--- config.mk ---
export PLATFORM = ihp-sg13g2
export DESIGN_NAME = cb_operand_delay_line_flat
export DESIGN_NICKNAME = d
export VERILOG_FILES = /design/src/rtl/cb_operand_delay_line_if.sv /design/src/rtl/cb_operand_delay_line.sv /design/src/flat_wrapper.sv
export SDC_FILE = /design/constraint.sdc
export NUM_CORES = 1
export LEC_CHECK = 0
export ABC_CLOCK_PERIOD_IN_PS = 1000
export BUFFER_PORTS_ARGS = -buffer_cell sg13g2_buf_2
export CAP_MARGIN = 0
export CORE_MARGIN = 22
export CORE_UTILIZATION = 54
export CTS_BUF_LIST = sg13g2_buf_16
export DETAILED_ROUTE_END_ITERATION = 8
export PLACE_DENSITY = 0.81
export SYNTH_ARGS = -nofsm -noshare
export SYNTH_HDL_FRONTEND = slang
export SYNTH_SLANG_ARGS = --single-unit
--- constraint.sdc ---
create_clock -name i_clk -period 1 [get_ports i_clk]
set_input_delay 0.05 -clock i_clk [delete_from_list [all_inputs] [get_ports i_clk]]
set_output_delay 0.05 -clock i_clk [all_outputs]
set_load 0.005 [all_outputs]
--- src/rtl/cb_operand_delay_line_if.sv ---
// Purpose : bundles the config bus and operand stream of cb_operand_delay_line.
// Ports   : config_addr/config_data/config_en/read_data (tile config bus),
//           in/in_valid/stall (operand from connection box), out/out_valid (operand to PE).
// Modports: master drives config and operand input; slave is the delay line itself.
interface cb_operand_delay_line_if #(
   parameter int WIDTH = 16
);
   logic [31:0]      config_addr;
   logic [31:0]      config_data;
   logic             config_en;
   logic [31:0]      read_data;
   logic [WIDTH-1:0] in;
   logic             in_valid;
   logic             stall;
   logic [WIDTH-1:0] out;
   logic             out_valid;

   modport master (
      output config_addr,
      output config_data,
      output config_en,
      output in,
      output in_valid,
      output stall,
      input  read_data,
      input  out,
      input  out_valid
   );

   modport slave (
      input  config_addr,
      input  config_data,
      input  config_en,
      input  in,
      input  in_valid,
      input  stall,
      output read_data,
      output out,
      output out_valid
   );
endinterface

--- src/rtl/cb_operand_delay_line.sv ---
// Purpose : programmable 0..DEPTH cycle operand delay (or constant substitution) between a
//           connection box output and a PE operand input, configured over the tile config bus.
// Latency : d cycles when const_mode=0 (d=0 is a combinational bypass); constant mode is static.
// Backpressure: stall=1 freezes every stage; the input sampled on a stalled edge is dropped.
// Ports   : i_clk, i_reset (synchronous, active-high), io_bus (cb_operand_delay_line_if.slave).
// Build option: CB_OPERAND_READBACK_EN -- when defined, read_data returns the stored config
//           register; when undefined, read_data is tied to zero and no readback mux exists.
module cb_operand_delay_line #(
   parameter int         WIDTH    = 16,    // 1..27, must match the interface WIDTH
   parameter int         DEPTH    = 4,     // 1..7
   parameter logic [7:0] REG_ADDR = 8'h00
) (
   input  logic                    i_clk,
   input  logic                    i_reset,
   cb_operand_delay_line_if.slave  io_bus
);

   localparam logic [2:0] DEPTH_L = 3'(DEPTH);

   // ------------------------------------------------------------------
   // Config register, held as separate fields. Bits outside these fields
   // always read back as zero, so they are never stored.
   // ------------------------------------------------------------------
   logic [2:0]       r_depth;
   logic             r_const_mode;
   logic [WIDTH-1:0] r_const_val;

   // Delay-line stages: r_stg_*[0] is the youngest sample.
   logic [DEPTH-1:0] r_stg_vld;
   logic [WIDTH-1:0] r_stg_dat [DEPTH];

   logic             w_wr;
   logic [2:0]       w_wr_depth;
   logic             w_tap_vld;
   logic [WIDTH-1:0] w_tap_dat;
   logic             w_out_vld;
   logic [WIDTH-1:0] w_out_dat;

   // Only the low address byte is decoded, and config_data above the
   // const_value field is discarded.
   wire w_unused = ^{io_bus.config_addr[31:8], io_bus.config_data[31:4+WIDTH]};

   assign w_wr = io_bus.config_en && (io_bus.config_addr[7:0] == REG_ADDR);

   // Requested depths beyond the physical line are clamped so that the tap
   // select can never point past the last stage.
   assign w_wr_depth = (io_bus.config_data[2:0] > DEPTH_L) ? DEPTH_L
                                                           : io_bus.config_data[2:0];

   // ------------------------------------------------------------------
   // Config register write
   // ------------------------------------------------------------------
   always_ff @(posedge i_clk) begin
      if (i_reset) begin
         r_depth      <= 3'd0;
         r_const_mode <= 1'b0;
         r_const_val  <= '0;
      end else if (w_wr) begin
         r_depth      <= w_wr_depth;
         r_const_mode <= io_bus.config_data[3];
         r_const_val  <= io_bus.config_data[4 +: WIDTH];
      end
   end

   // ------------------------------------------------------------------
   // Delay line. Stages keep shifting in constant mode so that leaving
   // constant mode behaves like any other reconfiguration (flushed line).
   // A config write clears every valid bit; it is placed after the shift
   // so it wins over a valid sample entering s[0] on the same edge, and it
   // applies even while stalled. Stage data is deliberately left alone.
   // ------------------------------------------------------------------
   always_ff @(posedge i_clk) begin
      if (i_reset) begin
         r_stg_vld <= '0;
         for (int i = 0; i < DEPTH; i++) begin
            r_stg_dat[i] <= '0;
         end
      end else begin
         if (!io_bus.stall) begin
            for (int i = DEPTH - 1; i > 0; i--) begin
               r_stg_vld[i] <= r_stg_vld[i-1];
               r_stg_dat[i] <= r_stg_dat[i-1];
            end
            r_stg_vld[0] <= io_bus.in_valid;
            r_stg_dat[0] <= io_bus.in;
         end
         if (w_wr) begin
            r_stg_vld <= '0;
         end
      end
   end

   // ------------------------------------------------------------------
   // Tap select: stage d-1 for d>=1. Written as a compare loop so no
   // out-of-range index is ever formed for d=0.
   // ------------------------------------------------------------------
   always_comb begin
      w_tap_vld = 1'b0;
      w_tap_dat = '0;
      for (int i = 0; i < DEPTH; i++) begin
         if (r_depth == 3'(i + 1)) begin
            w_tap_vld = r_stg_vld[i];
            w_tap_dat = r_stg_dat[i];
         end
      end
   end

   // Output select. Only the d=0 bypass leg is combinational from the
   // input; the other legs are selected by static config from registers.
   always_comb begin
      w_out_vld = io_bus.in_valid;
      w_out_dat = io_bus.in;
      if (r_const_mode) begin
         w_out_vld = 1'b1;
         w_out_dat = r_const_val;
      end else if (r_depth != 3'd0) begin
         w_out_vld = w_tap_vld;
         w_out_dat = w_tap_dat;
      end
   end

   assign io_bus.out       = w_out_dat;
   assign io_bus.out_valid = w_out_vld;

   // ------------------------------------------------------------------
   // Readback
   // ------------------------------------------------------------------
`ifdef CB_OPERAND_READBACK_EN
   logic [31:0] w_cfg_rd;

   always_comb begin
      w_cfg_rd                = 32'h0;
      w_cfg_rd[2:0]           = r_depth;
      w_cfg_rd[3]             = r_const_mode;
      w_cfg_rd[4 +: WIDTH]    = r_const_val;
   end

   assign io_bus.read_data = w_cfg_rd;
`else
   assign io_bus.read_data = 32'h0;
`endif

endmodule

--- src/flat_wrapper.sv ---
// flat-port wrapper written by rule: the top's interface ports become plain ports
module cb_operand_delay_line_flat 
#(
   parameter int         WIDTH    = 16,                                            
   parameter int         DEPTH    = 4,            
   parameter logic [7:0] REG_ADDR = 8'h00
)
  (i_clk, i_reset, io_bus_config_addr, io_bus_config_data, io_bus_config_en, io_bus_in, io_bus_in_valid, io_bus_stall, io_bus_read_data, io_bus_out, io_bus_out_valid);
  cb_operand_delay_line_if #(.WIDTH(WIDTH)) io_bus_i ();
  input  logic i_clk;
  input  logic i_reset;
  input wire logic [$bits(io_bus_i.config_addr)-1:0] io_bus_config_addr;
  input wire logic [$bits(io_bus_i.config_data)-1:0] io_bus_config_data;
  input wire logic [$bits(io_bus_i.config_en)-1:0] io_bus_config_en;
  input wire logic [$bits(io_bus_i.in)-1:0] io_bus_in;
  input wire logic [$bits(io_bus_i.in_valid)-1:0] io_bus_in_valid;
  input wire logic [$bits(io_bus_i.stall)-1:0] io_bus_stall;
  output wire logic [$bits(io_bus_i.read_data)-1:0] io_bus_read_data;
  output wire logic [$bits(io_bus_i.out)-1:0] io_bus_out;
  output wire logic [$bits(io_bus_i.out_valid)-1:0] io_bus_out_valid;
  assign io_bus_i.config_addr = io_bus_config_addr;
  assign io_bus_i.config_data = io_bus_config_data;
  assign io_bus_i.config_en = io_bus_config_en;
  assign io_bus_i.in = io_bus_in;
  assign io_bus_i.in_valid = io_bus_in_valid;
  assign io_bus_i.stall = io_bus_stall;
  assign io_bus_read_data = io_bus_i.read_data;
  assign io_bus_out = io_bus_i.out;
  assign io_bus_out_valid = io_bus_i.out_valid;
  cb_operand_delay_line #(.WIDTH(WIDTH), .DEPTH(DEPTH), .REG_ADDR(REG_ADDR)) u_core (.i_clk(i_clk), .i_reset(i_reset), .io_bus(io_bus_i));
endmodule
--- ihp-sg13g2_excerpts/config.mk ---
# From ihp-sg13g2/config.mk (excerpt)
# The design's config.mk overrides what is set with ?=.
export DONT_USE_CELLS += \
sg13g2_lgcp_1 \
sg13g2_sighold \
sg13g2_slgcp_1 \
sg13g2_dfrbp_2
export IO_PLACER_V ?= Metal2
export IO_PLACER_H ?= Metal3
export CORE_MARGIN ?= 17.5
export PLACE_DENSITY ?= 0.65
export MIN_ROUTING_LAYER    ?= Metal2
export MAX_ROUTING_LAYER    ?= Metal5
--- ihp-sg13g2_excerpts/tech.lef ---
# From ihp-sg13g2/lef/sg13g2_tech.lef (excerpt)
LAYER Metal2
  TYPE ROUTING ;
  DIRECTION VERTICAL ;
  PITCH 0.48 ;
  WIDTH 0.20 ;
END Metal2
LAYER Metal3
  TYPE ROUTING ;
  DIRECTION HORIZONTAL ;
  PITCH 0.42 ;
  WIDTH 0.20 ;
END Metal3
LAYER Metal4
  TYPE ROUTING ;
  DIRECTION VERTICAL ;
  PITCH 0.48 ;
  WIDTH 0.20 ;
END Metal4
LAYER Metal5
  TYPE ROUTING ;
  DIRECTION HORIZONTAL ;
  PITCH 0.42 ;
  WIDTH 0.20 ;
END Metal5
# From ihp-sg13g2/lef/sg13g2_stdcell.lef (excerpt)
SITE CoreSite
  CLASS CORE ;
  SIZE 0.48 BY 3.78 ;
END CoreSite
--- ihp-sg13g2_excerpts/setRC.tcl ---
# From ihp-sg13g2/setRC.tcl (excerpt)
# kohm/um and pF/um, for estimates until the routed wires are extracted.
set_layer_rc -layer Metal2 -resistance 2.53519E-03 -capacitance 1.69121E-04
set_layer_rc -layer Metal3 -resistance 1.54329E-03 -capacitance 1.82832E-04
set_layer_rc -layer Metal4 -resistance 6.31424E-04 -capacitance 1.66454E-04
set_layer_rc -layer Metal5 -resistance 6.84051E-04 -capacitance 8.57431E-05
set_wire_rc -signal -resistance 2.07259E-03 -capacitance 1.73072E-04
set_wire_rc -clock -resistance 2.48603E-03 -capacitance 1.44812E-04
--- ihp-sg13g2_excerpts/cells.lib ---
/* Parts of the Liberty data used for synthesis and timing (excerpt, values as in the source). It
   holds, for a selection of cell families, the type with the most total area after synthesis (run
   1). It also covers part of the worst setup path after layout (run 1). Some of that path's arcs
   have their delay table, with only the index points near the path's slews and loads. Of an arc's
   conditions, only those that set its delay on the path are kept. Everything else is left out. */
/* ihp-sg13g2/lib/sg13g2_stdcell_typ_1p20V_25C.lib */
library (sg13g2_stdcell_typ_1p20V_25C) {
  delay_model : table_lookup;
  capacitive_load_unit (1,pf);
  leakage_power_unit : "1pW";
  time_unit : "1ns";
  voltage_unit : "1V";
  input_threshold_pct_fall : 50;
  input_threshold_pct_rise : 50;
  nom_temperature : 25;
  nom_voltage : 1.2;
  output_threshold_pct_fall : 50;
  output_threshold_pct_rise : 50;
  slew_lower_threshold_pct_fall : 20;
  slew_lower_threshold_pct_rise : 20;
  slew_upper_threshold_pct_fall : 80;
  slew_upper_threshold_pct_rise : 80;
  operating_conditions (sg13g2_stdcell_typ_1p20V_25C) {
    process : 1;
    temperature : 25;
    voltage : 1.2;
  }
  lu_table_template (TIMING_DELAY_7x7ds1) {
    variable_1 : input_net_transition;
    variable_2 : total_output_net_capacitance;
  }
  cell (sg13g2_a21oi_1) {
    area : 9.072;
    cell_leakage_power : 114.477;
    pin (Y) {
      direction : "output";
      function : "!((A1*A2)+B1)";
      max_capacitance : 0.3;
    }
    pin (A1) {
      direction : "input";
      capacitance : 0.00301392;
      rise_capacitance : 0.00298592;
      fall_capacitance : 0.00304192;
    }
    pin (A2) {
      direction : "input";
      capacitance : 0.00304949;
      rise_capacitance : 0.00309582;
      fall_capacitance : 0.00300316;
    }
    pin (B1) {
      direction : "input";
      capacitance : 0.00287829;
      rise_capacitance : 0.0029488;
      fall_capacitance : 0.00280779;
    }
  }
  cell (sg13g2_a21oi_2) {
    area : 14.5152;
    pin (Y) {
      direction : "output";
      function : "!((A1*A2)+B1)";
      max_capacitance : 0.6;
      timing () {
        related_pin : "A1";
        timing_sense : negative_unate;
        timing_type : combinational;
        cell_rise (TIMING_DELAY_7x7ds1) {
          index_1 ("0.0186, 0.0966, 0.174");
          index_2 ("0.001, 0.0468");
          values ( \
            "0.0426892, 0.17852", \
            "0.0672979, 0.210893", \
            "0.0802396, 0.238021" \
          );
        }
      }
    }
    pin (A1) {
      direction : "input";
      capacitance : 0.00581304;
      rise_capacitance : 0.00575811;
      fall_capacitance : 0.00586796;
    }
    pin (A2) {
      direction : "input";
      capacitance : 0.00608028;
      rise_capacitance : 0.00617136;
      fall_capacitance : 0.0059892;
    }
    pin (B1) {
      direction : "input";
      capacitance : 0.00564011;
      rise_capacitance : 0.00578165;
      fall_capacitance : 0.00549856;
    }
  }
  cell (sg13g2_a22oi_1) {
    area : 10.8486;
    pin (Y) {
      direction : "output";
      function : "!((A1*A2)+(B1*B2))";
      max_capacitance : 0.3;
      timing () {
        related_pin : "B2";
        timing_sense : negative_unate;
        timing_type : combinational;
        when : "(A1 * !A2)";
        cell_fall (TIMING_DELAY_7x7ds1) {
          index_1 ("0.0186, 0.0966");
          index_2 ("0.001, 0.0234, 0.039");
          values ( \
            "0.0346027, 0.128508, 0.192537", \
            "0.0598503, 0.170419, 0.23514" \
          );
        }
      }
    }
    pin (A1) {
      direction : "input";
      capacitance : 0.00310361;
      rise_capacitance : 0.00308057;
      fall_capacitance : 0.00312665;
    }
    pin (A2) {
      direction : "input";
      capacitance : 0.00309569;
      rise_capacitance : 0.00314706;
      fall_capacitance : 0.00304433;
    }
    pin (B1) {
      direction : "input";
      capacitance : 0.00303787;
      rise_capacitance : 0.00317505;
      fall_capacitance : 0.0029007;
    }
    pin (B2) {
      direction : "input";
      capacitance : 0.00301539;
      rise_capacitance : 0.00307879;
      fall_capacitance : 0.002952;
    }
  }
  cell (sg13g2_buf_1) {
    area : 7.2576;
    cell_leakage_power : 110.317;
    pin (X) {
      direction : "output";
      function : "A";
      max_capacitance : 0.3;
      timing () {
        related_pin : "A";
        timing_sense : positive_unate;
        timing_type : combinational;
        cell_rise (TIMING_DELAY_7x7ds1) {
          index_1 ("0.0186, 0.0966, 0.174");
          index_2 ("0.001, 0.0234, 0.039");
          values ( \
            "0.0497009, 0.115315, 0.158891", \
            "0.0829743, 0.149228, 0.192875", \
            "0.103788, 0.170779, 0.214343" \
          );
        }
      }
    }
    pin (A) {
      direction : "input";
      capacitance : 0.00226339;
      rise_capacitance : 0.00229273;
      fall_capacitance : 0.00223405;
    }
  }
  cell (sg13g2_buf_16) {
    area : 45.36;
    pin (X) {
      direction : "output";
      function : "A";
      max_capacitance : 4.8;
      timing () {
        related_pin : "A";
        timing_sense : positive_unate;
        timing_type : combinational;
        cell_rise (TIMING_DELAY_7x7ds1) {
          index_1 ("0.0186, 0.0966, 0.174");
          index_2 ("0.001, 0.3744");
          values ( \
            "0.0559696, 0.129942", \
            "0.09361, 0.168776", \
            "0.118026, 0.195208" \
          );
        }
      }
    }
    pin (A) {
      direction : "input";
      capacitance : 0.0170499;
      rise_capacitance : 0.0173358;
      fall_capacitance : 0.016764;
    }
  }
  cell (sg13g2_dfrbpq_1) {
    area : 48.9888;
    cell_leakage_power : 510.516;
    pin (Q) {
      direction : "output";
      function : "IQ";
      max_capacitance : 0.3;
    }
    pin (CLK) {
      direction : "input";
      capacitance : 0.00276968;
      rise_capacitance : 0.00296935;
      fall_capacitance : 0.00253673;
    }
    pin (D) {
      direction : "input";
      capacitance : 0.00141962;
      rise_capacitance : 0.00140953;
      fall_capacitance : 0.00142972;
    }
    pin (RESET_B) {
      direction : "input";
      capacitance : 0.00508666;
      rise_capacitance : 0.00509659;
      fall_capacitance : 0.00507838;
    }
    ff (IQ,IQN) {
      clear : "RESET_B'";
      clocked_on : "CLK";
      next_state : "D";
    }
  }
  cell (sg13g2_dfrbpq_2) {
    area : 50.8032;
    pin (Q) {
      direction : "output";
      function : "IQ";
      max_capacitance : 0.6;
      timing () {
        related_pin : "CLK";
        timing_sense : non_unate;
        timing_type : rising_edge;
        cell_rise (TIMING_DELAY_7x7ds1) {
          index_1 ("0.0186, 0.0966, 0.174");
          index_2 ("0.001, 0.0468, 0.078");
          values ( \
            "0.167479, 0.239245, 0.282804", \
            "0.205028, 0.276785, 0.320311", \
            "0.230715, 0.302456, 0.345941" \
          );
        }
      }
    }
    pin (CLK) {
      direction : "input";
      capacitance : 0.00277906;
      rise_capacitance : 0.00297907;
      fall_capacitance : 0.00254571;
    }
    pin (D) {
      direction : "input";
      capacitance : 0.00142328;
      rise_capacitance : 0.00141333;
      fall_capacitance : 0.00143324;
    }
    pin (RESET_B) {
      direction : "input";
      capacitance : 0.00513072;
      rise_capacitance : 0.00514108;
      fall_capacitance : 0.00512209;
    }
    ff (IQ,IQN) {
      clear : "RESET_B'";
      clocked_on : "CLK";
      next_state : "D";
    }
  }
  cell (sg13g2_mux2_1) {
    area : 18.144;
    cell_leakage_power : 246.339;
    pin (X) {
      direction : "output";
      function : "(!S*A0)+(S*A1)";
      max_capacitance : 0.3;
      timing () {
        related_pin : "S";
        timing_sense : negative_unate;
        timing_type : combinational;
        when : "(A0 * !A1)";
        cell_fall (TIMING_DELAY_7x7ds1) {
          index_1 ("0.0186, 0.0966");
          index_2 ("0.001, 0.0234");
          values ( \
            "0.138607, 0.204684", \
            "0.171992, 0.237997" \
          );
        }
      }
    }
    pin (A0) {
      direction : "input";
      capacitance : 0.00278055;
      rise_capacitance : 0.00282301;
      fall_capacitance : 0.00273808;
    }
    pin (A1) {
      direction : "input";
      capacitance : 0.00288461;
      rise_capacitance : 0.0029269;
      fall_capacitance : 0.00284232;
    }
    pin (S) {
      direction : "input";
      capacitance : 0.00505031;
      rise_capacitance : 0.00509659;
      fall_capacitance : 0.00500403;
    }
  }
  cell (sg13g2_nand2_1) {
    area : 7.2576;
    cell_leakage_power : 81.2456;
    pin (Y) {
      direction : "output";
      function : "!(A*B)";
      max_capacitance : 0.3;
    }
    pin (A) {
      direction : "input";
      capacitance : 0.00288593;
      rise_capacitance : 0.00292764;
      fall_capacitance : 0.00284422;
    }
    pin (B) {
      direction : "input";
      capacitance : 0.00297812;
      rise_capacitance : 0.00309603;
      fall_capacitance : 0.0028602;
    }
  }
}
# --- After elaboration in Yosys (flattened, before gate mapping) ---
# Memories as Yosys holds them, arrays and structs flattened.
# Cells that the tools add are included.
word_totals:
  elab_cells: 40
  mem_bits_rw: 64
  input_bits: 85
  memories: 1
  regBits: 24
  output_inout_bits: 49
classes:
  n_eq_ne: 4
  n_reduce_logical: 4
  bitwise_logic: 4
  magnitude_cmp: 1
  muxes: 22
mem_list:
  columns: ["name", "depth", "width", "read_ports", "rd_ports_with_merged_regs", "write_ports", "line", "source"]
  rows:
  - ["u_core.r_stg_dat", 4, 16, 4, 0, 4, "cb_operand_delay_line.sv:30", "logic [WIDTH-1:0] r_stg_dat [DEPTH];"]
op_table:
  columns: ["cell", "count"]
  rows:
  - ["$mux 16", 10]
  - ["$mux 1", 11]
  - ["$logic_not 8->1", 1]
  - ["$eq 3x2->1 const B", 2]
  - ["$or 1x1->1", 4]
  - ["$eq 3x1->1 const B", 1]
  - ["$eq 3x3->1 const B", 1]
  - ["$gt 3x3->1 const B", 1]
  - ["$mux 3", 1]
  - ["$reduce_bool 3->1", 1]
  - ["$reduce_or 2->1", 1]
  - ["$logic_and 1x1->1", 1]

# --- Longest topological paths before layout ---
# Gate-level depths: netlist (run 1).
depth:
  depth_word: 7
  depth_mapped: 6
  mapped_depth_nobuf: 4

# --- Least setup slack after synthesis (run 1) ---
# No wires, ideal clock.
synth_path:
  kind: "input -> register"
  from: "in io_bus_config_addr[0]"
  to: "reg u_core.r_depth[0]"
  setup_time_ps: 126
  path_slack_ps: 219
  path_stages: 5
  t_required_ps: 874
  t_arrival_ps: 655
  path_buffers: 1
  cell_sequence: "nor4_2 -> and4_2 -> buf_8 -> nand3b_1 -> a21oi_1"
synth_between:
  elab_chain_cells: 2
synth_lines:
  columns: ["element", "line", "source"]
  rows:
  - ["start: declaration", "flat_wrapper.sv:12", "input wire logic [$bits(io_bus_i.config_addr)-1:0] io_bus_config_addr;"]
  - ["$logic_not 8->1", "cb_operand_delay_line.sv:43", "assign w_wr = io_bus.config_en && (io_bus.config_addr[7:0] == REG_ADDR);"]
  - ["$logic_and 1x1->1", "cb_operand_delay_line.sv:43", null]
  - ["end signal: assignment", "cb_operand_delay_line.sv:59", "r_depth <= w_wr_depth;"]
  - ["end: declaration", "cb_operand_delay_line.sv:24", "logic [2:0] r_depth;"]
# No other way between the ends.
# A chain may end at the register's enable or synchronous reset.

# --- Final worst setup path (run 1) ---
layout_path:
  from: "reg u_core.r_depth[2]"
  to: "out io_bus_out[15]"
layout_between:
  elab_chain_cells: 7
  word_cells_on_any_way: 11
  classes_between: "eq/ne (4); mux (6); reduce/logical (1)"
layout_lines:
  columns: ["element", "line", "source"]
  rows:
  - ["$eq 3x1->1", "cb_operand_delay_line.sv:101", "if (r_depth == 3'(i + 1)) begin"]
  - ["$mux 16 (4 in a row)", "cb_operand_delay_line.sv:101", null]
  - ["$mux 16 (*)", "cb_operand_delay_line.sv:116", "end else if (r_depth != 3'd0) begin"]
  - ["$mux 16 (*)", "cb_operand_delay_line.sv:113", "if (r_const_mode) begin"]
  - ["end: declaration", "flat_wrapper.sv:19", "output wire logic [$bits(io_bus_i.out)-1:0] io_bus_out;"]
# Every way passes the cells marked *; elsewhere a longest branch is shown, timed or not.

# --- The excerpt's cells in the synthesized netlist (run 1) ---
synth_cells_by_type:
  columns: ["lib_cell", "count", "total_area_um2"]
  rows:
  - ["dfrbpq_1", 88, 4311.0]
  - ["a21oi_1", 116, 1052.4]
  - ["nand2_1", 102, 740.3]
  - ["mux2_1", 33, 598.8]
  - ["buf_1", 57, 413.7]
  - ["a22oi_1", 21, 227.8]
  - ["types not in the excerpt (17)", 152, 1382.6]
  - ["total", 569, 8726.5]

# --- Cell delays on the worst setup path of the routed design (run 1) ---
# Loads are pin plus wire capacitance. Wire resistance can move a delay away from a plain table lookup.
layout_launch:
  kind: "register -> output"
  launch_clock_arrival_ns: 0.2065
layout_path_arcs:
  columns: ["lib_cell", "arc", "edges", "wire_delay_in_ns", "in_slew_ns", "fanout", "output_load_pF", "arc_delay_ns", "out_arrival_ns"]
  rows:
  - ["dfrbpq_2", "CLK to Q", "rise to rise", 0.0000, 0.0238, 3, 0.0224, 0.2035, 0.4100]
  - ["buf_8", "A to X", "rise to rise", 0.0003, 0.0574, 3, 0.0362, 0.0882, 0.4985]
  - ["buf_16", "A to X", "rise to rise", 0.0010, 0.0320, 8, 0.0612, 0.0741, 0.5736]
  - ["buf_1", "A to X", "rise to rise", 0.0009, 0.0288, 1, 0.0107, 0.0825, 0.6570]
  - ["mux2_1", "S to X", "rise to fall", 0.0002, 0.0521, 1, 0.0078, 0.1728, 0.8300]
  - ["a21oi_2", "A1 to Y", "fall to rise", 0.0001, 0.0472, 1, 0.0044, 0.0619, 0.8920]
  - ["a22oi_1", "B2 to Y", "rise to fall", 0.0000, 0.0631, 1, 0.0062, 0.0731, 0.9652]
  - ["buf_2", "A to X", "fall to fall", 0.0001, 0.0870, 1, 0.0080, 0.1024, 1.0676]
layout_capture:
  t_arrival_ns: 1.0677
  t_required_ns: 0.9500
  path_slack_ns: -0.1177

==> metrics.txt, run 1 <==
Metal3 global-route usage=12.9%; Layout Nets=877; io pins=134; via count=4,327; Req. time, crit path=0.95 ns; gr usage total=8.64%; violated checks=max-fanout violations, negative setup slack; Synth top cells by count=116 x a21oi_1, 102 x nand2_1, 88 x dfrbpq_1, 75 x nand2b_1, 57 x buf_1; xor and xnor area share after synthesis=0%; DR vias/cell=5.42; complex-gate fraction of the synthesized area=16.2%; Seq/Total Area, Yosys=49.4%; Area contributors post-synth=dfrbpq_1 49%, a21oi_1 12%, nand2_1 8.5%; Rel. slew slack=90.6%; Max stage delay on crit path=0.20 ns; drt drc=0; most frequent cell after synthesis=a21oi_1; post-synth cell types=23; setup_tns=-1.35 ns; busiest grt layer=Metal2; Avg Inst Size Synth=15.3 um^2; post-synthesis register bit count=88; CP Launch Type=flip-flop; Final period util=112%; clock-pin slew on the worst setup and hold paths=0.02 ns; area of the mapped netlist=8730 um^2; ant diodes=0; CTS H-tree lvls=4; routing usage on Metal4=0.0940%; Fmax achieved=0.895 GHz; Root Buffer=buf_16; first-pass GRT wire length=28,600 um; Worst EP arrival=1.07 ns; aggregate global routing overflow=0; worst-case clock skew=0.00513 ns; Final min period=1.12 ns; die area=29,300 um^2; Final ANT Viol Nets=0; Post-Route WL=18,800 um; Placement Cell Area=10,300 um^2; RSZ-0062 raised after global routing=yes; fin worst setup slack=-0.118 ns; vias in the first global route=4,363; Simple-Gate Fraction of Synth Area=18.9%; Synth area leader=dfrbpq_1; Critical-path top delay cell=dfrbpq_2; Final Max Tran Viols=0; top_reg_cell synth=dfrbpq_1; Slew @ Worst Pin=0.236 ns; Die H=171 um; layout overhead on the synthesized area=33.6%; DP Cell Count=751; status=complete, but fails checks; Top delay family on crit path=buffers and inverters; HP Class=in -> reg; PortBufs=65; largest net degree at the start of global routing=17; Core Util, Final=73.8%; share of layout cells above drive strength 1=16.8%; Final Cell Area=11,700 um^2; crit path buf inv count=4; CP Class=reg -> out; CTS tree=built; CTS max path bufs=2; HPWL Detailed=13,900 um; PD cells=765 nW/um^2; multiplexer share of the synthesized area=6.86%; Synth warnings=1; n_taps=0; Max Cap Viol=0; non-filler cells, final=798; placer congestion estimate=0.528; Core Region=15,800 um^2; initial antenna violation count=0; worst-skew pair later-pin latency=0.21 ns; DR pass1 iterations=4; crit path max fanout=8; Max VDD drop=0.0176 V; endpoints failing hold=0; effective utilization at floorplan=55.2%; Chip Width=171 um; clock sinks=88; Worst setup EP type=output port; Avg WL per Cell=23.5 um; max-fanout violation count=1; Syn Inst Count=569; global routing Metal2 resource utilization=22.7%; main combinational cell family by area after synthesis=simple AND/OR/NAND/NOR gates; Yosys top cell area share=49.4%; TritonCTS Buffers=17; Starting DRT DRC Count=235; Leak=354 nW; WHS=0.0156 ns; final setup vio count=17; Site Rows=33; crit path cell chain=buf_8 > buf_16 > buf_1 > mux2_1 > a21oi_2 > a22oi_1 > buf_2
[metrics by stage]
step           setup WS, ns  total power (W)
5_1_grt              -0.174          0.00914
4_1_cts              -0.115          0.00894
6_report             -0.118          0.00892
2_1_floorplan         0.219          0.00520
3_5_place_dp        0.00700          0.00534
3_3_place_gp         0.0585          0.00532
[per-layer routing]
| layer | vias up | part of all wire, % | wire length (um) |
|---|---|---|---|
| Metal4 | 0 | 4.2 | 788 |
| Metal1 | 2264 | - | - |
| Metal3 | 127 | 42 | 7950 |
| Metal5 | - | 0 | 0 |
| Metal2 | 1936 | 53 | 10000 |
[layout by cell type, fill, tap and decap left out, types with 25 or more instances in the layout]
| cell | n |
|---|---|
| nand2b_1 | 75 |
| mux2_1 | 33 |
| buf_1 | 58 |
| tielo | 32 |
| tiehi | 88 |
| inv_1 | 25 |
| a21oi_1 | 104 |
| buf_2 | 72 |
| dfrbpq_1 | 85 |
| nand2_1 | 102 |
[worst register-to-register path, delay by kind of cell (launching register included)]
kind,cells,stage delay [ns]
flops,1,0.20
simple gates,1,0.06
compound gates,1,0.08
buf+inv,2,0.18
[cell type report]
class	count	area [um^2]
flip-flops and latches	88	4320
fillers	653	4150
multi-input cells	384	3730
repair buffers	163	1830
tie cells	120	871
clock buffers	17	771
inverters	18	99.8
clock inverters	8	43.5
[state kept, by name (all words and copies together) (netlist names)]
| signal | count |
|---|---|
| u_core.r_stg_vld | 4 |
| u_core.r_const_val | 16 |
| u_core.r_const_mode | 1 |
| u_core.r_stg_dat | 64 |
| u_core.r_depth | 3 |
[timing repair]
action                                  CTS  global route
hold buffers                              8             2
endpoints found under the setup margin   17            17
pin swaps                                27            17
hold endpoints to repair                  8             2
gates resized for setup                  25            17
setup buffers                             8             4
[power breakdown]
group,total (W),switching (W),internal [W]
Sequential,0.00489,0.0000350,0.00486
Combinational,0.000468,0.000244,0.000224
Clock,0.00356,0.00108,0.00247
Total,0.00892,0.00136,0.00755
[worst paths after layout]
kind                                from                      to  slack, ns  cells past startpoint
setup / recovery       u_core.r_depth[2]          io_bus_out[15]      -0.12                      7
hold / removal    io_bus_config_data[14]  u_core.r_const_val[10]       0.02                      3
setup reg to reg       u_core.r_depth[2]       u_core.r_depth[2]       0.36                      4
hold reg to reg    u_core.r_const_val[4]   u_core.r_const_val[4]       0.30                      2
[logic make-up (layout without fill, tap and decap cells)]
logic type | after synthesis | after routing
and+or+nand+nor | 200 | 200
buffers and inverters | 95 | 206
DFF | 88 | 88
other | 2 | 120
AOI/OAI and AO/OA | 151 | 151
muxes | 33 | 33
Power figures use the tool's default switching activity.
==> run 2, diff against run 1 <==
--- a/config.mk
+++ b/config.mk
@@ -5,14 +5,15 @@
 export SDC_FILE = /design/constraint.sdc
 export NUM_CORES = 1
 export LEC_CHECK = 0
-export ABC_CLOCK_PERIOD_IN_PS = 1000
+export ABC_AREA = 1
+export ABC_CLOCK_PERIOD_IN_PS = 1450
 export BUFFER_PORTS_ARGS = -buffer_cell sg13g2_buf_2
 export CAP_MARGIN = 0
 export CORE_MARGIN = 22
-export CORE_UTILIZATION = 54
+export CORE_UTILIZATION = 55
 export CTS_BUF_LIST = sg13g2_buf_16
 export DETAILED_ROUTE_END_ITERATION = 8
-export PLACE_DENSITY = 0.81
+export PLACE_DENSITY = 0.82
 export SYNTH_ARGS = -nofsm -noshare
 export SYNTH_HDL_FRONTEND = slang
 export SYNTH_SLANG_ARGS = --single-unit
==> constraint.sdc (replaced) <==
create_clock -name i_clk -period 1.45 [get_ports i_clk]
set_input_delay 0.0725 -clock i_clk [delete_from_list [all_inputs] [get_ports i_clk]]
set_output_delay 0.0725 -clock i_clk [all_outputs]
set_load 0.005 [all_outputs]
==> run 2 against run 1 <==
Net effect:
- the flow finishes with violations (max-fanout violations)
- setup slack better by 0.18 ns
- clock skew rose by 0.0083 ns
- largest power group unchanged
- register-to-register slack gained 0.48 ns
- combinational power fell by 42%
- sequential share of layout area grew 2.3 points
- highest routed layer is now Metal5
- worst hold slack gained 0.0012 ns
==> metrics.txt, run 2 <==
crit path buf inv count=3 (was 4); largest reg by FF count=u_core.r_stg_dat (unchanged); Final period util=95.5%; vias in the first global route=4,522 (was 4,363); first-pass GRT wire length=28,300 um (was 28,600 um); Max VDD drop=0.0191 V (was 0.0176 V); Worst Setup EP=io_bus_out[6] (was io_bus_out[15]); leading registers by flop count=u_core.r_stg_dat (64), u_core.r_const_val (16), u_core.r_stg_vld (4) (unchanged); CTS max path bufs=2 (unchanged); Die H=172 um (was 171 um); Leak=362 nW (was 354 nW); die area=29,400 um^2 (was 29,300 um^2); clock-pin slew on the worst setup and hold paths=0.02 ns (about the same); crit path cell chain=inv_4 > nor3_2 > buf_4 > a21oi_2 > a21oi_2 > buf_2 (was buf_8 > buf_16 > buf_1 > mux2_1 > a21oi_2 > a22oi_1 > buf_2); HPWL Detailed=14,200 um (was 13,900 um); R2R setup slack=0.84 ns (was 0.36 ns); Layout Nets=934 (was 877); CP startpoint=u_core.r_depth[0] (was u_core.r_depth[2]); Starting DRT DRC Count=181 (was 235); Max Cap Viol=0 (unchanged); xor and xnor area share after synthesis=0% (unchanged); DP Cell Count=825 (was 751); largest net degree at the start of global routing=17 (unchanged); complex-gate fraction of the synthesized area=11.3% (was 16.2%); Hold-fix buffers, CTS=0 (was 8); R2R Path Start=u_core.r_stg_vld[0] (was u_core.r_depth[2]); crit path max fanout=8 (unchanged); commonest non-fill, non-tap cell in the layout=nand2_1 (was a21oi_1); HP Class=in -> reg (unchanged); TritonCTS Buffers=17 (unchanged); Chip Width=172 um (was 171 um); Max stage delay on crit path=0.28 ns (was 0.20 ns); clock sinks=88 (unchanged); Area contributors post-synth=dfrbpq_1 48%, nand2_1 9.9%, nor2_1 7.8% (was dfrbpq_1 49%, a21oi_1 12%, nand2_1 8.5%); Req. time, crit path=1.38 ns (was 0.95 ns); R2R depth=3 (was 4); DR vias/cell=5.16 (was 5.42); Worst EP arrival=1.31 ns (was 1.07 ns); top_reg_cell synth=dfrbpq_1 (unchanged); Root Buffer=buf_16 (unchanged); post-synth cell types=24 (was 23); aggregate global routing overflow=0 (unchanged); main combinational cell family by area after synthesis=simple AND/OR/NAND/NOR gates (unchanged); Critical-path top delay cell=dfrbpq_1 (was dfrbpq_2); status=complete, but fails checks (unchanged); most frequent cell after synthesis=nand2_1 (was a21oi_1); Worst setup EP type=output port (unchanged); Site Rows=33 (unchanged); most frequent cells in the layout=122 x nand2_1, 95 x inv_1, 95 x nor2_1 (was 104 x a21oi_1, 102 x nand2_1, 88 x tiehi); layout overhead on the synthesized area=22.5% (was 33.6%); DR pass1 iterations=4 (unchanged); via count=4,408 (was 4,327); endpoints failing hold=0 (unchanged); CP Launch Type=flip-flop (unchanged); Synth warnings=1 (unchanged); setup_tns=0 ns (was -1.35 ns); share of layout cells above drive strength 1=13.9% (was 16.8%); worst-case clock skew=0.0134 ns (was 0.00513 ns); final setup vio count=0 (was 17); drt drc=0 (unchanged); Largest register FFs=64 (unchanged); Synth area leader=dfrbpq_1 (unchanged); Fmax achieved=0.722 GHz; Top delay family on crit path=buffers and inverters (unchanged); Core Region=15,900 um^2 (was 15,800 um^2); CTS tree=built (unchanged); io pins=134 (unchanged); placer congestion estimate=0.564 (was 0.528); area of the mapped netlist=8960 um^2 (was 8730 um^2); multiplexer share of the synthesized area=0% (was 6.86%); reg2reg end=u_core.r_stg_vld[1] (was u_core.r_depth[2]); Yosys top cell area share=48.1% (was 49.4%); post-synthesis register bit count=88 (unchanged); CTS H-tree lvls=4 (unchanged); WP depth=6 (was 7); non-filler cells, final=855 (was 798); CP Class=reg -> out (unchanged); # fillers=803 (was 653); Post-Route WL=18,000 um (was 18,800 um); effective utilization at floorplan=56.4% (was 55.2%); PortBufs=65 (unchanged); Slew @ Worst Pin=0.311 ns (was 0.236 ns); Final Max Tran Viols=0 (unchanged); Synth top cells by count=122 x nand2_1, 96 x nor2_1, 88 x dfrbpq_1, 87 x inv_1, 71 x nand3_1 (was 116 x a21oi_1, 102 x nand2_1, 88 x dfrbpq_1, 75 x nand2b_1, 57 x buf_1); Syn Inst Count=657 (was 569); CP dominant cell by count=a21oi_2; Final ANT Viol Nets=0 (unchanged); Seq/Total Area, Yosys=48.1% (was 49.4%); PD cells=557 nW/um^2 (was 765 nW/um^2); initial antenna violation count=0 (unchanged); Core Util, Final=69.1% (was 73.8%); Avg WL per Cell=21.0 um (was 23.5 um); n_taps=0 (unchanged); Rel. slew slack=87.6% (was 90.6%); worst-skew pair later-pin latency=0.22 ns (was 0.21 ns); Avg Inst Size Synth=13.6 um^2 (was 15.3 um^2); ant diodes=0 (unchanged); Final min period=1.39 ns; max-fanout violation count=1 (unchanged); gr usage total=8.55% (was 8.64%); Simple-Gate Fraction of Synth Area=26.5% (was 18.9%); violated checks=max-fanout violations (was max-fanout violations, negative setup slack)
-- run 2: cell types whose count changed in the layout (fill, tap and decap cells not counted), moves of 33 or more --
cell / delta
nand2b_1: -74
nand3_1: +71
o21ai_1: +51
a21oi_1: -86
mux2_1: -33
nor2_1: +87
inv_1: +70
-- run 2: worst min-delay path by stage --
stage / startpoint / to / slack [ns] / depth (start not counted)
3_5_place_dp: i_reset / u_core.r_stg_vld[3] / 0.24 / 2
3_3_place_gp: i_reset / u_core.r_stg_vld[2] / 0.24 / 2
4_1_cts: i_reset / u_core.r_stg_vld[3] / 0.01 / 2
6_report: i_reset / u_core.r_stg_vld[3] / 0.02 / 2
2_1_floorplan: io_bus_in[0] / u_core.r_stg_dat[0][0] / 0.17 / 2
5_1_grt: i_reset / u_core.r_stg_vld[3] / 0.008 / 2
-- run 2: where the power goes --
group	total, W	switching [W]	internal [W]
Clock	0.00246	0.000756	0.00171
Combinational	0.000272	0.000169	0.000103
Sequential	0.00338	0.0000261	0.00336
Total	0.00612	0.000951	0.00516
-- run 2: worst reg2reg max path: stages (launching register included) --
cell	delay, ns
dfrbpq_1	0.20
nor2b_1	0.11
a21oi_1	0.04
nor3_1	0.12
-- run 2: metal layers --
metal	routed length, um	part of all wire, %	up-vias	track usage (%)
Metal1	-	-	2362	-
Metal2	9390	52	1920	21.9
Metal3	7790	43	124	13.1
Metal4	781	4.3	2	0.300
Metal5	4	0.022	-	0
-- run 2: repair_timing --
item / 4_1_cts / 5_1_grt
endpoints found under the setup margin: 1 / 11
gates resized for setup: 1 / 4
pin swaps: 0 / 1
endpoints found under the hold margin: 0 / 0
setup buffers: 0 / 5
-- run 2: logic make-up (layout without fill, tap and decap cells) --
group,count (synthesis),count (layout)
and+or+nand+nor,304,304
DFF,88,88
other,2,120
buffers and inverters,162,242
AOI/OAI and AO/OA,101,101
-- run 2: layout make-up --
type,count,area [um^2],area share (%)
repair buffers,127,1080,9.84
tie cells,120,871,7.94
multi-input cells,405,3400,31.0
flip-flops and latches,88,4310,39.3
clock buffers,17,771,7.03
clock inverters,8,43.5,0.397
inverters,90,499,4.55
-- run 2: per-stage QoR --
step           total power (W)  setup slack, ns  hold WS, ns  area, um^2
2_1_floorplan          0.00357            0.597        0.172        9810
4_1_cts                0.00613           0.0245       0.0105       10900
3_3_place_gp           0.00366            0.281        0.243       10100
3_5_place_dp           0.00367            0.223        0.242       10100
5_1_grt                0.00627         -0.00636      0.00822       11000
6_report               0.00612           0.0646       0.0169       11000
==> run 3, diff against run 2 <==
--- a/config.mk
+++ b/config.mk
@@ -13,6 +13,7 @@
 export CORE_UTILIZATION = 55
 export CTS_BUF_LIST = sg13g2_buf_16
 export DETAILED_ROUTE_END_ITERATION = 8
+export HOLD_SLACK_MARGIN = 0.08
 export PLACE_DENSITY = 0.82
 export SYNTH_ARGS = -nofsm -noshare
 export SYNTH_HDL_FRONTEND = slang
==> run 3 against run 2 <==
Net effect:
- the flow still finishes with violations (max-fanout violations)
- fmax up 0.34%
- sequential power about the same
- critical path depth unchanged
- via count up 3.3%
- clock-buffer cell count unchanged
- register-to-register slack about the same
- core utilization up 1.9 points
- largest cell class unchanged
==> metrics.txt, run 3 (same netlist as run 2, synthesis figures left out) <==
ant diodes=0 (unchanged); Avg WL per Cell=21.4 um (was 21.0 um); Core Region=15,900 um^2 (unchanged); Largest register FFs=64 (unchanged); largest reg by FF count=u_core.r_stg_dat (unchanged); Final Max Tran Viols=0 (unchanged); worst-skew pair later-pin latency=0.22 ns (about the same); Die H=172 um (unchanged); CP Class=reg -> out (unchanged); placer congestion estimate=0.564 (unchanged); Req. time, crit path=1.38 ns (about the same); Final min period=1.38 ns (was 1.39 ns); layout overhead on the synthesized area=25.8% (was 22.5%); Hold Crit Start=io_bus_config_data[3] (was i_reset); setup_tns=0 ns (unchanged); CP dominant cell by count=a21oi_1 (was a21oi_2); WL Metal4=1030 um (was 781 um); hold-critical path depth=5 (was 2); Slew @ Worst Pin=0.303 ns (was 0.311 ns); PortBufs=65 (unchanged); HP Class=in -> reg (unchanged); R2R depth=3 (unchanged); Max Cap Viol=0 (unchanged); Post-Route WL=18,700 um (was 18,000 um); violated checks=max-fanout violations (unchanged); effective utilization at floorplan=56.4% (unchanged); gr usage total=8.85% (was 8.55%); max layer used=Metal4 (was Metal5); DR vias/cell=5.22 (was 5.16); Worst setup EP type=output port (unchanged); commonest non-fill, non-tap cell in the layout=nand2_1 (unchanged); n_taps=0 (unchanged); Final period util=95.2% (was 95.5%); Routed Metal2 length=9790 um (was 9390 um); crit path cell chain=inv_4 > nor3_2 > buf_1 > a21oi_1 > a21oi_1 > buf_2 (was inv_4 > nor3_2 > buf_4 > a21oi_2 > a21oi_2 > buf_2); CTS H-tree lvls=4 (unchanged); clock sinks=88 (unchanged); Hold Crit Endpoint=u_core.r_const_mode (was u_core.r_stg_vld[3]); die area=29,400 um^2 (unchanged); clock-pin slew on the worst setup and hold paths=0.02 ns (about the same); CP Launch Type=flip-flop (unchanged); first-pass GRT wire length=29,300 um (was 28,300 um); vias in the first global route=4,618 (was 4,522); most frequent cells in the layout=122 x nand2_1, 95 x inv_1, 95 x nor2_1 (unchanged); drt drc=0 (unchanged); via count=4,553 (was 4,408); Metal3 WL=7890 um (was 7790 um); Site Rows=33 (unchanged); worst-case clock skew=0.0138 ns (was 0.0134 ns); crit path max fanout=6 (was 8); WHS=0.113 ns (was 0.0169 ns); Chip Width=172 um (unchanged); Max stage delay on crit path=0.28 ns (about the same); non-filler cells, final=873 (was 855); PD cells=546 nW/um^2 (was 557 nW/um^2); share of layout cells above drive strength 1=13.6% (was 13.9%); max-fanout violation count=1 (unchanged); DR pass1 iterations=4 (unchanged); Worst EP arrival=1.31 ns (about the same); Fmax achieved=0.724 GHz (was 0.722 GHz); Rel. slew slack=87.9% (was 87.6%); HPWL Detailed=14,200 um (unchanged); largest net degree at the start of global routing=17 (unchanged); status=complete, but fails checks (unchanged); reg2reg end=u_core.r_stg_vld[1] (unchanged); leading registers by flop count=u_core.r_stg_dat (64), u_core.r_const_val (16), u_core.r_stg_vld (4) (unchanged); Starting DRT DRC Count=233 (was 181); Max VDD drop=0.0243 V (was 0.0191 V); Leak=354 nW (was 362 nW); Critical-path top delay cell=dfrbpq_1 (unchanged); Root Buffer=buf_16 (unchanged); TritonCTS Buffers=17 (unchanged); CP startpoint=u_core.r_depth[0] (unchanged); io pins=134 (unchanged); initial antenna violation count=0 (unchanged); aggregate global routing overflow=0 (unchanged); final setup vio count=0 (unchanged); CTS max path bufs=2 (unchanged); CTS tree=built (unchanged); endpoints failing hold=0 (unchanged); Layout Nets=952 (was 934); R2R setup slack=0.83 ns (was 0.84 ns); R2R Path Start=u_core.r_stg_vld[0] (unchanged); Final ANT Viol Nets=0 (unchanged); DP Cell Count=825 (unchanged)
-- run 3: cell count changes in the layout (fill, tap and decap cells not counted) --
| cell | before | now |
|---|---|---|
| dlygate4sd3_1 | 0 | 18 |
-- run 3: cell type report --
| type | count | area [um^2] |
|---|---|---|
| Timing Repair Buffer | 145 | 1370 |
| Fill cell | 761 | 4600 |
| Multi-Input combinational cell | 405 | 3400 |
| Inverter | 90 | 499 |
| Sequential cell | 88 | 4310 |
| Clock buffer | 17 | 771 |
| Tie cell | 120 | 871 |
| Clock inverter | 8 | 43.5 |
-- run 3: metal layers --
metal   global-route usage (%)  vias to the layer above
Metal3                    13.3                      144
Metal2                    22.8                     2007
Metal4                   0.617                        0
Metal1                       -                     2402
Metal5                       0                        -
-- run 3: power by group --
group          switching (W)  total [W]  internal (W)
registers          0.0000268    0.00338       0.00336
clock network       0.000755    0.00246       0.00171
logic               0.000175   0.000304      0.000129
-- run 3: through the flow --
step | total power, W | setup WS (ns) | instance area [um^2] | util (%)
finish | 0.00615 | 0.0694 | 11300 | 71.0
global route | 0.00630 | -0.00863 | 11300 | 71.0
CTS | 0.00615 | 0.0245 | 11200 | 70.6
detailed placement | 0.00367 | 0.223 | 10100 | 63.7
global placement | 0.00366 | 0.281 | 10100 | 63.7
floorplan | 0.00357 | 0.597 | 9810 | -
-- run 3: how the worst max path moves through the flow --
stage,endpoint,slack [ns],cells past startpoint
6_report,io_bus_out[3],0.07,6
5_1_grt,io_bus_out[6],-0.009,8
4_1_cts,io_bus_out[15],0.02,8
3_5_place_dp,io_bus_out[6],0.22,8
3_3_place_gp,io_bus_out[13],0.28,8
2_1_floorplan,io_bus_out[10],0.60,5
-- run 3: worst max-delay path, delay by kind of cell, from the launching register on --
family	cells	cell delay, ns
AOI/OAI and AO/OA	2	0.21
DFF	1	0.28
and+or+nand+nor	1	0.25
buffers and inverters	3	0.37
-- run 3: timing repair --
action | CTS | global route
hold endpoints to repair | 20 | 1
hold buffers | 17 | 1
pin swaps | 0 | 1
gates resized for setup | 1 | 4
setup buffers | 0 | 5
setup endpoints to repair | 1 | 11
